$ cat config.mk
export PLATFORM = ihp-sg13g2
export DESIGN_NAME = ram_fill_check
export DESIGN_NICKNAME = d
export VERILOG_FILES = /design/src/rtl/ram_fill_check.sv
export SDC_FILE = /design/constraint.sdc
export NUM_CORES = 1
export LEC_CHECK = 0
export ABC_AREA = 1
export CAP_MARGIN = 20
export CORE_MARGIN = 30
export CORE_UTILIZATION = 55
export CTS_CLUSTER_SIZE = 5
export DETAILED_ROUTE_END_ITERATION = 6
export DONT_BUFFER_PORTS = 1
export GPL_ROUTABILITY_DRIVEN = 1
export PLACE_DENSITY = 0.81
export REMOVE_ABC_BUFFERS = 1
export SYNTH_ARGS = -nofsm -noshare
export SYNTH_HDL_FRONTEND = slang
export SYNTH_SLANG_ARGS = --single-unit
$ cat constraint.sdc
create_clock -name clk -period 0.9 [get_ports clk]
set_input_delay 0.135 -clock clk [delete_from_list [all_inputs] [get_ports clk]]
set_output_delay 0.135 -clock clk [all_outputs]
set_load 0.01 [all_outputs]
$ cat src/rtl/ram_fill_check.sv
// ram_fill_check: memory fill-and-verify engine for a single-port RAM.
//
// When started, it writes the pattern (SEED + a) mod 2^DATA_WIDTH to words
// 0..NUM_WORDS-1. It then reads every word back and compares the returned data
// against the same pattern. The result stays valid until the next accepted start.
//
// Ports:
//   clk            system clock, rising edge
//   rst            asynchronous active-high reset
//   start          begin a run (accepted in IDLE or DONE only)
//   ram_wdata      write data to RAM
//   ram_addr       address to RAM
//   ram_we         write enable to RAM
//   ram_rdata      RAM read data, valid RD_LAT cycles after the address
//   busy           high while writing, reading or draining
//   done           one-cycle pulse when a run completes
//   pass           last completed run had no mismatches
//   err_count      mismatches in last run, saturating
//   first_err_addr address of the first mismatch in last run (0 if none)
module ram_fill_check #(
    parameter int DATA_WIDTH = 4,
    parameter int ADDR_WIDTH = 6,
    parameter int NUM_WORDS  = 6,
    parameter int SEED       = 1,
    parameter int RD_LAT     = 1
) (
    input  logic                  clk,
    input  logic                  rst,
    input  logic                  start,
    output logic [DATA_WIDTH-1:0] ram_wdata,
    output logic [ADDR_WIDTH-1:0] ram_addr,
    output logic                  ram_we,
    input  logic [DATA_WIDTH-1:0] ram_rdata,
    output logic                  busy,
    output logic                  done,
    output logic                  pass,
    output logic [ADDR_WIDTH:0]   err_count,
    output logic [ADDR_WIDTH-1:0] first_err_addr
);

    localparam int CNT_W = ADDR_WIDTH + 1;
    localparam logic [ADDR_WIDTH-1:0] LAST_ADDR  = ADDR_WIDTH'(NUM_WORDS - 1);
    localparam logic [2:0]            LAST_DRAIN = 3'(RD_LAT - 1);

    if (NUM_WORDS < 1 || NUM_WORDS > (2 ** ADDR_WIDTH)) begin : g_bad_num_words
        $error("ram_fill_check: NUM_WORDS must be in 1..2**ADDR_WIDTH");
    end
    if (RD_LAT < 1 || RD_LAT > 4) begin : g_bad_rd_lat
        $error("ram_fill_check: RD_LAT must be in 1..4");
    end

    typedef enum logic [2:0] {
        S_IDLE,
        S_WRITE,
        S_READ,
        S_DRAIN,
        S_DONE
    } state_t;

    state_t                state, state_nxt;
    logic [ADDR_WIDTH-1:0] addr, addr_nxt;
    logic [2:0]            drain_cnt, drain_nxt;
    logic                  accept;

    // Read-compare pipeline: stage i holds the read issued i+1 cycles ago.
    logic                  vld_p  [RD_LAT];
    logic [DATA_WIDTH-1:0] exp_p  [RD_LAT];
    logic [ADDR_WIDTH-1:0] addr_p [RD_LAT];

    logic                  mismatch;
    logic [CNT_W-1:0]      err_nxt;

    // Unsigned wrap-around pattern.
    function automatic logic [DATA_WIDTH-1:0] pattern(input logic [ADDR_WIDTH-1:0] a);
        return DATA_WIDTH'(SEED) + DATA_WIDTH'(a);
    endfunction

    function automatic logic [CNT_W-1:0] sat_inc(input logic [CNT_W-1:0] v);
        return (&v) ? v : v + CNT_W'(1);
    endfunction

    // Control: state and counters
    always_ff @(posedge clk or posedge rst) begin
        if (rst) begin
            state     <= S_IDLE;
            addr      <= '0;
            drain_cnt <= '0;
        end else begin
            state     <= state_nxt;
            addr      <= addr_nxt;
            drain_cnt <= drain_nxt;
        end
    end

    always_comb begin
        state_nxt = state;
        addr_nxt  = addr;
        drain_nxt = drain_cnt;
        accept    = 1'b0;
        case (state)
            S_IDLE: begin
                if (start) begin
                    state_nxt = S_WRITE;
                    addr_nxt  = '0;
                    accept    = 1'b1;
                end
            end
            S_WRITE: begin
                // Terminal compare on LAST_ADDR, so a full address space ends at
                // all-ones without an extra wrapped cycle.
                if (addr == LAST_ADDR) begin
                    state_nxt = S_READ;
                    addr_nxt  = '0;
                end else begin
                    addr_nxt = addr + 1'b1;
                end
            end
            S_READ: begin
                if (addr == LAST_ADDR) begin
                    state_nxt = S_DRAIN;
                    addr_nxt  = '0;
                    drain_nxt = '0;
                end else begin
                    addr_nxt = addr + 1'b1;
                end
            end
            S_DRAIN: begin
                if (drain_cnt == LAST_DRAIN) begin
                    state_nxt = S_DONE;
                end else begin
                    drain_nxt = drain_cnt + 1'b1;
                end
            end
            S_DONE: begin
                if (start) begin
                    state_nxt = S_WRITE;
                    addr_nxt  = '0;
                    accept    = 1'b1;
                end else begin
                    state_nxt = S_IDLE;
                end
            end
            default: state_nxt = S_IDLE;
        endcase
    end

    // RAM-side outputs decode straight from the state register, so the async
    // reset drops ram_we without waiting for a clock edge.
    always_comb begin
        ram_we    = (state == S_WRITE);
        ram_addr  = (state == S_WRITE || state == S_READ) ? addr : '0;
        ram_wdata = (state == S_WRITE) ? pattern(addr) : '0;
        busy      = (state == S_WRITE || state == S_READ || state == S_DRAIN);
        done      = (state == S_DONE);
    end

    // Stage p0..p(RD_LAT-1): valid bits (reset, so no stale compare after abort)
    always_ff @(posedge clk or posedge rst) begin
        if (rst) begin
            for (int i = 0; i < RD_LAT; i++) vld_p[i] <= 1'b0;
        end else begin
            vld_p[0] <= (state == S_READ);
            for (int i = 1; i < RD_LAT; i++) vld_p[i] <= vld_p[i-1];
        end
    end

    // Stage p0..p(RD_LAT-1): expected data and address (qualified by vld_p)
    always_ff @(posedge clk) begin
        exp_p[0]  <= pattern(addr);
        addr_p[0] <= addr;
        for (int i = 1; i < RD_LAT; i++) begin
            exp_p[i]  <= exp_p[i-1];
            addr_p[i] <= addr_p[i-1];
        end
    end

    // Compare at the pipeline output
    always_comb begin
        mismatch = vld_p[RD_LAT-1] && (ram_rdata != exp_p[RD_LAT-1]);
        err_nxt  = mismatch ? sat_inc(err_count) : err_count;
    end

    always_ff @(posedge clk or posedge rst) begin
        if (rst) begin
            err_count      <= '0;
            first_err_addr <= '0;
            pass           <= 1'b0;
        end else if (accept) begin
            err_count      <= '0;
            first_err_addr <= '0;
            pass           <= 1'b0;
        end else begin
            if (mismatch) begin
                err_count <= err_nxt;
                if (err_count == '0) first_err_addr <= addr_p[RD_LAT-1];
            end
            // Final compare lands on the last drain edge; fold it into pass.
            if (state == S_DRAIN && drain_cnt == LAST_DRAIN) pass <= (err_nxt == '0);
        end
    end

endmodule

# --- Word level (Yosys, flattened, before mapping) ---
# Memory sizes are Yosys's and may differ from the RTL's.
# Index checks and enable logic that the tools add are counted.
totals:
  register_bits: 27
  ramBits: 10
  input_bits: 7
  word_cells: 70
  n_memories: 2
classes:
  addsub: 4
  eq_ne: 12
  n_mux: 25
  n_reduce_logical: 20
memory_table:
  columns: ["name", "words", "word_bits", "rd", "rd_ports_with_merged_regs", "write_ports", "line_no", "text"]
  rows:
  - ["addr_p", 1, 6, 1, 0, 1, "68", "logic [ADDR_WIDTH-1:0] addr_p [RD_LAT];"]
  - ["exp_p", 1, 4, 1, 0, 1, "67", "logic [DATA_WIDTH-1:0] exp_p [RD_LAT];"]
ops:
  columns: ["operator", "count"]
  rows:
  - ["$mux W6", 6]
  - ["$mux W7", 4]
  - ["$mux W3", 6]
  - ["$pmux W3 S5", 1]
  - ["$logic_not A7 Y1", 2]
  - ["$pmux W6 S2", 1]
  - ["$reduce_bool A2 Y1", 5]
  - ["$ne A2 B2 Y1 const B", 4]
  - ["$add A7 B1 Y7 const B", 1]
  - ["$reduce_and A7 Y1", 1]
  - ["$add A6 B1 Y6 const B", 1]
  - ["$eq A3 B2 Y1 const B", 2]
  - ["$eq A6 B3 Y1 const B", 1]
  - ["$logic_not A3 Y1", 2]
  - ["$pmux W3 S2", 1]
  - ["$mux W1", 5]
  - ["$add A1 B4 Y4 const A", 1]
  - ["$mux W4", 1]
  - ["$ne A2 B1 Y1 const B", 2]
  - ["$ne A4 B4 Y1", 1]
  - ["$reduce_and A2 Y1", 2]
  - ["$reduce_and A4 Y1", 1]
  - ["$reduce_or A2 Y1", 2]
  - ["$add A3 B1 Y3 const B", 1]
  - ["other kinds (5)", 7]

# --- Longest topological paths before layout ---
# Gate-level depths: netlist of run 1.
# An unclocked memory read counts as a cell.
depth:
  word_depth: 7
  mapped_depth: 11

# --- Worst setup path after synthesis of run 1 ---
# OpenSTA, ideal clock, no wires.
synth_timing:
  path_type: "reg2reg"
  start: "reg state[1]"
  end: "reg pass"
  setup_ns: 0.118
  t_arrival_ns: 0.899
  required_ns: 0.782
  setup_slack_ns: -0.117
  stages_incl_launch_ff: 11
  path_buffers: 0
  period_less_slack_ns: 1.017
  path_cell_list: "dfrbpq_1 -> inv_4 -> nor3_2 -> nand4_1 -> inv_2 -> nand2_2 -> nor2_2 -> nand3_1 -> nor2_1 -> nand2_1 -> nand2_1"
synth_between:
  elab_chain_cells: 4
synth_rtl:
  columns: ["item", "line_no", "text"]
  rows:
  - ["from (decl)", "60", "state_t state, state_nxt;"]
  - ["from (signal assigned)", "89", "state <= state_nxt;"]
  - ["$eq A3 B3 Y1 / $logic_not A3 Y1 (equally long branches)", "100", "case (state)"]
  - ["$reduce_or A2 Y1 (no line)", null, null]
  - ["$mux W1", null, null]
  - ["$mux W1 / $reduce_bool A2 Y1 (equally long branches)", null, null]
  - ["to (signal assigned)", "198", "if (state == S_DRAIN && drain_cnt == LAST_DRAIN) pass <= (err_nxt == '0);"]
  - ["to (decl)", "36", "output logic pass,"]
# Several ways; a longest one is shown, not always the timed one.
# A chain may end at the register's enable or synchronous reset.

# --- Worst setup path in the final report of run 1 ---
layout_timing:
  start: "reg state[0]"
  end: "out ram_addr[0]"
layout_between:
  elab_chain_cells: 3
layout_rtl:
  columns: ["item", "line_no", "text"]
  rows:
  - ["$eq A3 B1 Y1 / $eq A3 B2 Y1 (equally long branches)", "151", "ram_addr = (state == S_WRITE || state == S_READ) ? addr : '0;"]
  - ["$logic_or A1 B1 Y1 (*)", "151", null]
  - ["$mux W6 (*)", "151", null]
  - ["to (decl)", "31", "output logic [ADDR_WIDTH-1:0] ram_addr,"]
# Mark *: on every way between the ends. The rest lies on a longest branch, timed or not.

==> implementation parameters, run 1 <==
Parameter                              Value

Floorplan
  Number of placement rows    20
  Die Height    137 um
  Die Area    18,800 um2
  Die width    137 um
  Placeable Area    5810 um2
  Initial cell density of the core    56.6%
  Tap Cells    0
  IO Pins    34

Logic synthesis
  Dominant register cell in the synthesized netlist    sg13g2_dfrbpq_1
  Sequential element share of the synthesized area    55.2%
  Largest area contributor in the synthesized netlist    sg13g2_dfrbpq_1
  Yosys warning count    1
  Flip-flop and latch count after synthesis    37
  Cells after synthesis    209
  Post-synthesis cell type count    24
  Combined area of all synthesized cells    3290 um2
  Average cell area after synthesis    15.7 um2
  Biggest area contributors in the synthesized netlist    sg13g2_dfrbpq_1, sg13g2_nand2_1, sg13g2_inv_1, sg13g2_o21ai_1, sg13g2_nor2_1
  Fraction of post-synthesis cell area in the top cell type by area    55.2%
  Most repeated cell in the gate-level netlist after synthesis    sg13g2_dfrbpq_1
  Commonest cells in the synthesized netlist    sg13g2_dfrbpq_1, sg13g2_inv_1, sg13g2_nand2_1

Drt
  Number of DRC markers in iteration 0    124
  Routed wire length    7420 um
  Count of vias placed by the detailed router    1,719
  DRC viols    0
  Total iterations of the first detailed-routing run    4
  Mean routed wirelength per cell    23.3 um
  Avg Vias per Cell    5.39
  Antenna violation net count after detailed routing    0

Hold path
  Worst hold-check path type    primary input to asynchronous set/reset pin

Critical path
  Critical path capture point type    primary output
  Slowest library cell on the worst path    sg13g2_dfrbpq_2
  Worst setup SP type    register
  Stage delay of the slowest cell on the critical path    0.20 ns
  Maximum fanout along the worst path    8
  Reg-to-Reg Start    state[0]
  FF-to-FF path depth    11
  Buf+Inv Stages, Crit Path    4
  Critical path cell sequence    buf_1, nor2_2, nand2_2, inv_2, nor2_2, buf_8, nor2_2, buf_2
  Slack of the worst reg-to-reg path    -0.25 ns
  RR Endpoint    state[0]
  Critical path's top delay family    buffers and inverters
  Critical Path AT    1.03 ns
  Most numerous cell on the critical path    sg13g2_nor2_2
  Critical Setup Path Class    register to primary output
  Required time at the worst-slack endpoint    0.76 ns

GRT
  Metal4 track demand over resource    0.496%
  Metal2 Resource Use GR    13.6%
  Maximum number of pins on one net before global-route repair    9
  Total grt overflow    0
  Global-route wire length before repair    10,900 um
  Global-route usage over all layers    5.15%
  Most heavily used metal layer in global routing    Metal2
  Vias in the first global route    1,720
  Metal3 track demand over resource    7.30%
  Antenna violations before repair    0

Outcome
  Violated checks    negative setup slack
  Run status    complete, but fails checks

Power and ir drop
  Relative contribution of the clock network to total power    10.9%
  Static leakage    0.115 uW
  Total power density per cell area    1530 nW/um2
  Largest voltage drop on the vdd net    14.4 mV
  P_int    4710 uW
  Net switching component of the power    2230 uW
  Sw frac    32.2%
  Combinational Power Share    43.1%
  Share of total power in sequential cells    46.0%

CTS
  Deepest level of the CTS H-tree    3
  Max clock buf depth    2
  Number of sinks handled by clock tree synthesis    37
  Worst-path clk slew    0.04 ns
  Clock insertion delay at the later pin of the skew report    0.23 ns
  CTS buffer count    9
  Clock Tree Root    sg13g2_buf_4
  TritonCTS clock tree    built

Timing
  Pin slew with the least headroom to its limit    0.204 ns
  Max Transition Viols Final    0
  Setup-failing EPs final    36
  RSZ-0062 raised after global routing    yes
  Period utilisation layout    129%
  Slew Limit Headroom    91.8%
  Final hold violation count    0
  Worst Hold Slack    0.201 ns
  Peak clock frequency supported by timing    0.861 GHz
  Setup clock skew after layout    0.00565 ns
  Final worst-path setup slack    -0.262 ns
  Minimum clock period after layout    1.16 ns
  Number of max-fanout violations in the final report    0
  Setup TNS    -6.31 ns

Placed design
  Routability-driven placement congestion ratio    0.494
  Pre-CTS setup slack    -0.223 ns
  Quantity of I/O buffers inserted on ports    0
  DP Cell Count    290
  Detailed Place HPWL    5300 um

Final layout
  Synthesis-to-layout area growth    37.9%
  Share of cells above drive strength 1    34.2%
  Non-filler instance count after layout    319
  Post-route core utilization    78.1%
  Final net count    325
  Antenna diode count    0

Run
  # Max-Cap Violations    0
[area by class of cell]
| class | count | area [um2] |
|---|---|---|
| Timing Repair Buffer | 89 | 844 |
| Clock buffer | 9 | 131 |
| Tie cell | 10 | 72.6 |
| Inverter | 40 | 261 |
| Multi-Input combinational cell | 131 | 1380 |
| Fill cell | 227 | 1270 |
| Clock inverter | 3 | 16.3 |
| Sequential cell | 37 | 1820 |
[layout by cell type (no fill, tap or decap)]
master            n
sg13g2_inv_8      1
sg13g2_nand2_1   15
sg13g2_o21ai_1   17
sg13g2_buf_1     63
sg13g2_a21oi_2    7
sg13g2_inv_4      3
sg13g2_and2_1     1
sg13g2_dfrbpq_2   6
sg13g2_inv_2      8
sg13g2_buf_4     10
sg13g2_nor4_2     1
sg13g2_inv_1     31
sg13g2_nand3_1   12
sg13g2_tiehi     10
sg13g2_a22oi_1    1
sg13g2_xor2_1     2
sg13g2_nor2_2    19
sg13g2_dfrbpq_1  31
sg13g2_nor2_1     6
sg13g2_nand4_1    4
sg13g2_nor3_2     5
sg13g2_buf_8     10
sg13g2_nand2b_1   3
sg13g2_nor2b_2    2
sg13g2_buf_2     15
sg13g2_nand2_2   21
sg13g2_nor3_1     2
sg13g2_a21oi_1    4
sg13g2_xnor2_1    8
sg13g2_and3_2     1
[sequential cells by signal, indices dropped and copies added (netlist names)]
register,cells
err_count,7
addr,6
addr_p,6
first_err_addr,6
exp_p,4
drain_cnt,3
state,3
pass,1
vld_p,1
[power groups by stage]
stage,sequential [uW],combinational [uW],clock (uW)
3_3_place_gp,3160,1990,0
4_1_cts,3170,2500,767
3_5_place_dp,3180,2050,0
5_1_grt,3230,3230,824
6_report,3200,2990,757
2_1_floorplan,3200,1130,0
[how the worst max path moves through the flow]
stage,startpoint,endpoint,slack [ns],depth (start not counted)
4_1_cts,state[0],ram_addr[0],-0.21,7
2_1_floorplan,state[1],pass,-0.12,10
5_1_grt,state[0],ram_addr[0],-0.33,8
3_3_place_gp,exp_p[0][1],pass,-0.15,11
6_report,state[0],ram_addr[0],-0.26,8
3_5_place_dp,exp_p[0][1],pass,-0.22,11
[metrics by stage]
step / power, uW / cell area, um2
after floorplan: 4330 / 3350
after global placement: 5150 / 3900
after detailed placement: 5230 / 3900
after CTS: 6440 / 4330
after global routing: 7290 / 4530
final: 6940 / 4530
[layer usage]
layer   up-vias  wire length, um
Metal5        -                0
Metal4        0              542
Metal1      895                -
Metal3       73             2740
Metal2      751             4140
[cells by family (layout without fill, tap and decap cells)]
family	after synthesis	count (layout)	share of synthesized area (%)
simple gates	92	92	24.8
buf+inv	40	141	7.29
flops	37	37	55.2
compound gates	29	29	8.06
xor+xnor	10	10	4.42
other cells	1	10	0.221
[timing repair]
item                                    4_1_cts  5_1_grt
resized for setup                            44       36
setup buffers                                18        6
pin swaps                                    21       16
cloned                                        0        0
endpoints found under the setup margin       36       38
hold buffers                                  0        0
Note: power is estimated with default switching activity, not from simulation.
==> run 2, diff against run 1 <==
--- a/config.mk
+++ b/config.mk
@@ -15,6 +15,7 @@
 export GPL_ROUTABILITY_DRIVEN = 1
 export PLACE_DENSITY = 0.81
 export REMOVE_ABC_BUFFERS = 1
+export SKIP_LAST_GASP = 1
 export SYNTH_ARGS = -nofsm -noshare
 export SYNTH_HDL_FRONTEND = slang
 export SYNTH_SLANG_ARGS = --single-unit
==> implementation parameters, run 2 (synthesis gave the netlist of run 1 again) <==
Parameter                              Value

Outcome
  Run status    complete, but fails checks
  Violated checks    negative setup slack

Critical path
  Critical path capture point type    register
  Required time at the worst-slack endpoint    1.01 ns
  Critical path cell sequence    buf_1, nor2_2, nand2_2, inv_2, nor2_2, buf_2, inv_4, nand2_2, nand3_1, nor3_2, a21oi_2
  Critical Setup Path Class    register to register
  Launch point of the critical path    state[0]
  Slack of the worst reg-to-reg path    -0.31 ns
  Worst setup SP type    register
  RR Endpoint    state[0]
  Endpoint of the worst setup timing path    state[0]
  Critical path's top delay family    simple AND/OR/NAND/NOR gates
  Critical Path AT    1.31 ns
  Reg-to-Reg Start    state[0]
  Critical path depth    11
  Buf+Inv Stages, Crit Path    4
  Maximum fanout along the worst path    4
  FF-to-FF path depth    11
  Slowest library cell on the worst path    sg13g2_dfrbpq_2
  Stage delay of the slowest cell on the critical path    0.21 ns

Final layout
  Final net count    329
  Share of cells above drive strength 1    34.7%
  Filler instances    227
  Most frequent cells in the layout    sg13g2_buf_1, sg13g2_dfrbpq_1, sg13g2_inv_1, sg13g2_nand2_2, sg13g2_nor2_2
  Antenna diode count    0
  Synthesis-to-layout area growth    39.6%
  Number of flip-flops in the largest register    7
  Non-filler instance count after layout    323
  Most frequent standard cell in the layout excluding fill and tap cells    sg13g2_buf_1
  Reg with most FFs    err_count

Drt
  DRC viols    0
  Count of vias placed by the detailed router    1,790
  Number of DRC markers in iteration 0    71
  Metal2 layer wirelength in the final routing    4300 um
  Avg Vias per Cell    5.54
  Mean routed wirelength per cell    23.5 um
  Antenna violation net count after detailed routing    0
  Routed wire length    7590 um
  Total iterations of the first detailed-routing run    4
  Metal4 wirelength from detailed routing    361 um
  Routed Metal3 length    2930 um

Timing
  Setup TNS    -6.31 ns
  Minimum clock period after layout    1.21 ns
  Final worst-path setup slack    -0.309 ns
  Period utilisation layout    134%
  Setup-failing EPs final    36
  Slew Limit Headroom    91.2%
  Setup clock skew after layout    0.00524 ns
  Number of max-fanout violations in the final report    0
  RSZ-0062 raised after global routing    yes
  Peak clock frequency supported by timing    0.827 GHz
  Pin slew with the least headroom to its limit    0.220 ns
  Final hold violation count    0
  Max Transition Viols Final    0

CTS
  Post-CTS Hold Buffers    0
  Worst-path clk slew    0.04 ns
  Deepest level of the CTS H-tree    3
  CTS buffer count    9
  Max clock buf depth    2
  Number of sinks handled by clock tree synthesis    37
  Clock Tree Root    sg13g2_buf_4
  TritonCTS clock tree    built
  Clock insertion delay at the later pin of the skew report    0.23 ns

Placed design
  Routability-driven placement congestion ratio    0.494
  Detailed Place HPWL    5300 um
  DP Cell Count    290
  Quantity of I/O buffers inserted on ports    0

Power and ir drop
  P_int    4780 uW
  Net switching component of the power    2250 uW
  Sw frac    32.0%
  Share of total power in sequential cells    45.4%
  Relative contribution of the clock network to total power    10.7%
  Total power density per cell area    1530 nW/um2
  Static leakage    0.112 uW
  Combinational Power Share    43.9%
  Largest voltage drop on the vdd net    15.7 mV

Floorplan
  Number of placement rows    20
  Die Height    137 um
  Initial cell density of the core    56.6%
  Die Area    18,800 um2
  Die width    137 um
  Placeable Area    5810 um2
  Tap Cells    0
  IO Pins    34

GRT
  Global-route usage over all layers    5.03%
  Maximum number of pins on one net before global-route repair    9
  Global-route wire length before repair    10,700 um
  Total grt overflow    0
  Antenna violations before repair    0
  Vias in the first global route    1,704

Run
  # Max-Cap Violations    0

Hold path
  Worst hold-check path type    primary input to asynchronous set/reset pin
## run 2: cell types whose count changed in the layout (fill, tap and decap cells not counted), sizes merged
cell,before,now
buf,98,102
## run 2: worst min path at each step
stage	from	endpoint	slack, ns	cells past startpoint
2_1_floorplan	addr[5]	addr_p[0][5]	0.19	0
3_3_place_gp	addr[5]	addr_p[0][5]	0.20	0
3_5_place_dp	addr[5]	addr_p[0][5]	0.20	0
4_1_cts	rst	state[2]	0.19	2
5_1_grt	rst	state[2]	0.18	2
6_report	rst	state[2]	0.19	2
## run 2: per-layer routing
metal	track usage (%)	vias to the layer above	part of all wire (%)
Metal2	13.3	819	57
Metal4	0.213	0	4.8
Metal5	0	-	0
Metal1	-	905	-
Metal3	7.32	66	39
## run 2: cell type report
type,count,area (um2),area share (%)
Sequential cell,37,1820,39.8
Multi-Input combinational cell,131,1390,30.3
Timing Repair Buffer,93,889,19.4
Inverter,40,267,5.81
Clock buffer,9,131,2.85
Tie cell,10,72.6,1.58
Clock inverter,3,16.3,0.356
## run 2: power by group through the flow
stage | clock network (uW) | registers (uW) | logic, uW
4_1_cts | 767 | 3170 | 2490
2_1_floorplan | 0 | 3200 | 1130
5_1_grt | 824 | 3230 | 3360
3_3_place_gp | 0 | 3160 | 1990
6_report | 752 | 3200 | 3090
3_5_place_dp | 0 | 3180 | 2050
## run 2: repair_timing
action	4_1_cts	5_1_grt
setup buffers	18	10
setup endpoints to repair	36	38
pin swaps	20	25
resized for setup	39	45
gates cloned	0	0
## run 2: worst register-to-register path, stage by stage (launching register included)
cell             delay, ns
sg13g2_dfrbpq_2       0.21
sg13g2_buf_1          0.09
sg13g2_nor2_2         0.05
sg13g2_nand2_2        0.05
sg13g2_inv_2          0.04
sg13g2_nor2_2         0.08
sg13g2_buf_2          0.10
sg13g2_inv_4          0.03
sg13g2_nand2_2        0.03
sg13g2_nand3_1        0.19
sg13g2_nor3_2         0.17
sg13g2_a21oi_2        0.05
## run 2: metrics by stage
step                      setup WS, ns  cell area [um2]  util (%)  power, uW  hold slack (ns)
after floorplan                 -0.117             3350         -       4330            0.193
after global placement          -0.151             3900      67.2       5150            0.202
after detailed placement        -0.223             3900      67.2       5230            0.205
after CTS                       -0.214             4310      74.3       6420            0.191
after global routing            -0.381             4590      79.0       7420            0.185
final                           -0.309             4590      79.0       7040            0.195
==> run 3, diff against run 2 <==
--- a/config.mk
+++ b/config.mk
@@ -8,12 +8,12 @@
 export ABC_AREA = 1
 export CAP_MARGIN = 20
 export CORE_MARGIN = 30
-export CORE_UTILIZATION = 55
+export CORE_UTILIZATION = 30
 export CTS_CLUSTER_SIZE = 5
 export DETAILED_ROUTE_END_ITERATION = 6
 export DONT_BUFFER_PORTS = 1
 export GPL_ROUTABILITY_DRIVEN = 1
-export PLACE_DENSITY = 0.81
+export PLACE_DENSITY = 0.5
 export REMOVE_ABC_BUFFERS = 1
 export SKIP_LAST_GASP = 1
 export SYNTH_ARGS = -nofsm -noshare
==> implementation parameters, run 3 (synthesis gave the netlist of run 1 again) <==
Parameter                              Value

Outcome
  Run status    complete, but fails checks
  Violated checks    negative setup slack

Floorplan
  Tap Cells    0
  Die Height    165 um
  Initial cell density of the core    30.9%
  IO Pins    34
  Placeable Area    10,600 um2
  Number of placement rows    27
  Die Area    27,100 um2
  Die width    165 um

Power and ir drop
  Combinational Power Share    42.2%
  Largest voltage drop on the vdd net    14.3 mV
  Sw frac    30.7%
  Relative contribution of the clock network to total power    11.1%
  Static leakage    0.398 uW
  P_int    4740 uW
  Total power density per cell area    1490 nW/um2
  Share of total power in sequential cells    46.7%
  Net switching component of the power    2100 uW

GRT
  Total grt overflow    0
  Metal4 track demand over resource    0%
  Global-route wire length before repair    10,700 um
  Vias in the first global route    1,749
  Antenna violations before repair    0
  Global-route usage over all layers    3.69%
  Maximum number of pins on one net before global-route repair    9
  Metal2 Resource Use GR    9.55%
  Metal3 track demand over resource    5.65%
  Most heavily used metal layer in global routing    Metal2

Critical path
  Most numerous cell on the critical path    sg13g2_nand2_1
  Critical path capture point type    register
  Critical Path AT    1.19 ns
  Slowest library cell on the worst path    sg13g2_dfrbpq_1
  Required time at the worst-slack endpoint    1.01 ns
  Stage delay of the slowest cell on the critical path    0.19 ns
  Maximum fanout along the worst path    3
  Worst setup SP type    register
  Critical path cell sequence    xnor2_1, nand2_1, nor2_2, buf_1, nor3_2, nand2b_1, buf_1, nand2_2, a21oi_1, nand2_1, nand2_1
  Critical Setup Path Class    register to register
  FF-to-FF path depth    11

Drt
  Count of vias placed by the detailed router    1,670
  Total iterations of the first detailed-routing run    4
  Antenna violation net count after detailed routing    0
  Number of DRC markers in iteration 0    76
  Metal2 layer wirelength in the final routing    3950 um
  Routed wire length    7060 um
  DRC viols    0
  Mean routed wirelength per cell    21.0 um
  Metal4 wirelength from detailed routing    140 um
  Avg Vias per Cell    4.96
  Routed Metal3 length    2970 um

CTS
  Number of sinks handled by clock tree synthesis    37
  Deepest level of the CTS H-tree    3
  CTS buffer count    9
  TritonCTS clock tree    built
  Worst-path clk slew    0.04 ns
  Clock insertion delay at the later pin of the skew report    0.23 ns
  Max clock buf depth    2
  Post-CTS Hold Buffers    0
  Clock Tree Root    sg13g2_buf_4

Final layout
  Synthesis-to-layout area growth    39.8%
  Reg with most FFs    err_count
  Area used by multi-input combinational logic    1340 um2
  Most frequent standard cell in the layout excluding fill and tap cells    sg13g2_buf_1
  Number of flip-flops in the largest register    7
  Final net count    343
  Share of cells above drive strength 1    31.8%
  Antenna diode count    0
  Most frequent cells in the layout    sg13g2_buf_1, sg13g2_dfrbpq_1, sg13g2_inv_1, sg13g2_nand2_1, sg13g2_buf_2
  Filler instances    676
  Area used by sequential logic in the layout    1830 um2

Timing
  Final hold violation count    0
  Number of max-fanout violations in the final report    0
  Slew Limit Headroom    92.8%
  RSZ-0062 raised after global routing    yes
  Worst Hold Slack    0.146 ns
  Period utilisation layout    119%
  Minimum clock period after layout    1.08 ns
  Final worst-path setup slack    -0.175 ns
  Pin slew with the least headroom to its limit    0.181 ns
  Max Transition Viols Final    0
  Peak clock frequency supported by timing    0.930 GHz
  Setup clock skew after layout    0.00532 ns
  Setup-failing EPs final    32

Hold path
  Worst hold-check path type    primary input to asynchronous set/reset pin

Placed design
  Routability-driven placement congestion ratio    0.483
  Detailed Place HPWL    5340 um
  Quantity of I/O buffers inserted on ports    0
  Pre-CTS setup slack    -0.166 ns

Run
  # Max-Cap Violations    0
[run 3: through the flow]
step / setup TNS [ns] / std cells / util (%) / power [uW] / cell area (um2)
finish: -3.14 / 337 / 43.2 / 6840 / 4590
CTS: -2.97 / 337 / 42.2 / 6730 / 4480
global placement: -1.35 / 298 / 37.3 / 5290 / 3960
global route: -5.95 / 337 / 43.2 / 7270 / 4590
detailed placement: -1.44 / 298 / 37.3 / 5310 / 3960
floorplan: -0.581 / 218 / - / 4330 / 3350
[run 3: worst max-delay path, delay by kind of cell, from the launching register on]
family	cells	cell delay (ns)
XOR/XNOR	1	0.09
flip-flops	1	0.19
buffers and inverters	2	0.18
AO/OA/AOI/OAI	1	0.08
AND/OR/NAND/NOR	7	0.42
[run 3: area by class of cell]
cell class                      instances  share of cell area, %
Sequential cell                        37                   39.8
Multi-Input combinational cell        131                   29.3
Timing Repair Buffer                  107                   20.3
Inverter                               40                   5.85
Clock buffer                            9                   2.84
Tie cell                               10                   1.58
Clock inverter                          3                  0.355
[run 3: worst paths after layout]
check / from / to / slack [ns]
min in group clk: addr[1] / addr_p[0][1] / 0.23
max: exp_p[0][2] / pass / -0.18
max in group asynchronous: rst / first_err_addr[3] / 0.50
max reg2reg: exp_p[0][2] / pass / -0.18
min: rst / drain_cnt[0] / 0.15
min reg2reg: addr[1] / addr_p[0][1] / 0.23
[run 3: power groups by stage]
stage	Clock (uW)	Combinational (uW)	Sequential, uW
after CTS	780	2760	3190
after floorplan	0	1130	3200
after global placement	0	2100	3190
after detailed placement	0	2120	3190
after global routing	842	3190	3240
final	757	2890	3190
[run 3: what timing repair did]
| action | in CTS | in global routing |
|---|---|---|
| setup buffers | 33 | 10 |
| gates cloned | 0 | 0 |
| gates resized for setup | 50 | 29 |
| endpoints found under the setup margin | 38 | 39 |
| pin swaps | 21 | 26 |
[run 3: layer usage]
layer   part of all wire (%)  vias up
Metal3                    42       24
Metal2                    56      706
Metal1                     -      940
Metal5                     0        -
Metal4                   2.0        0
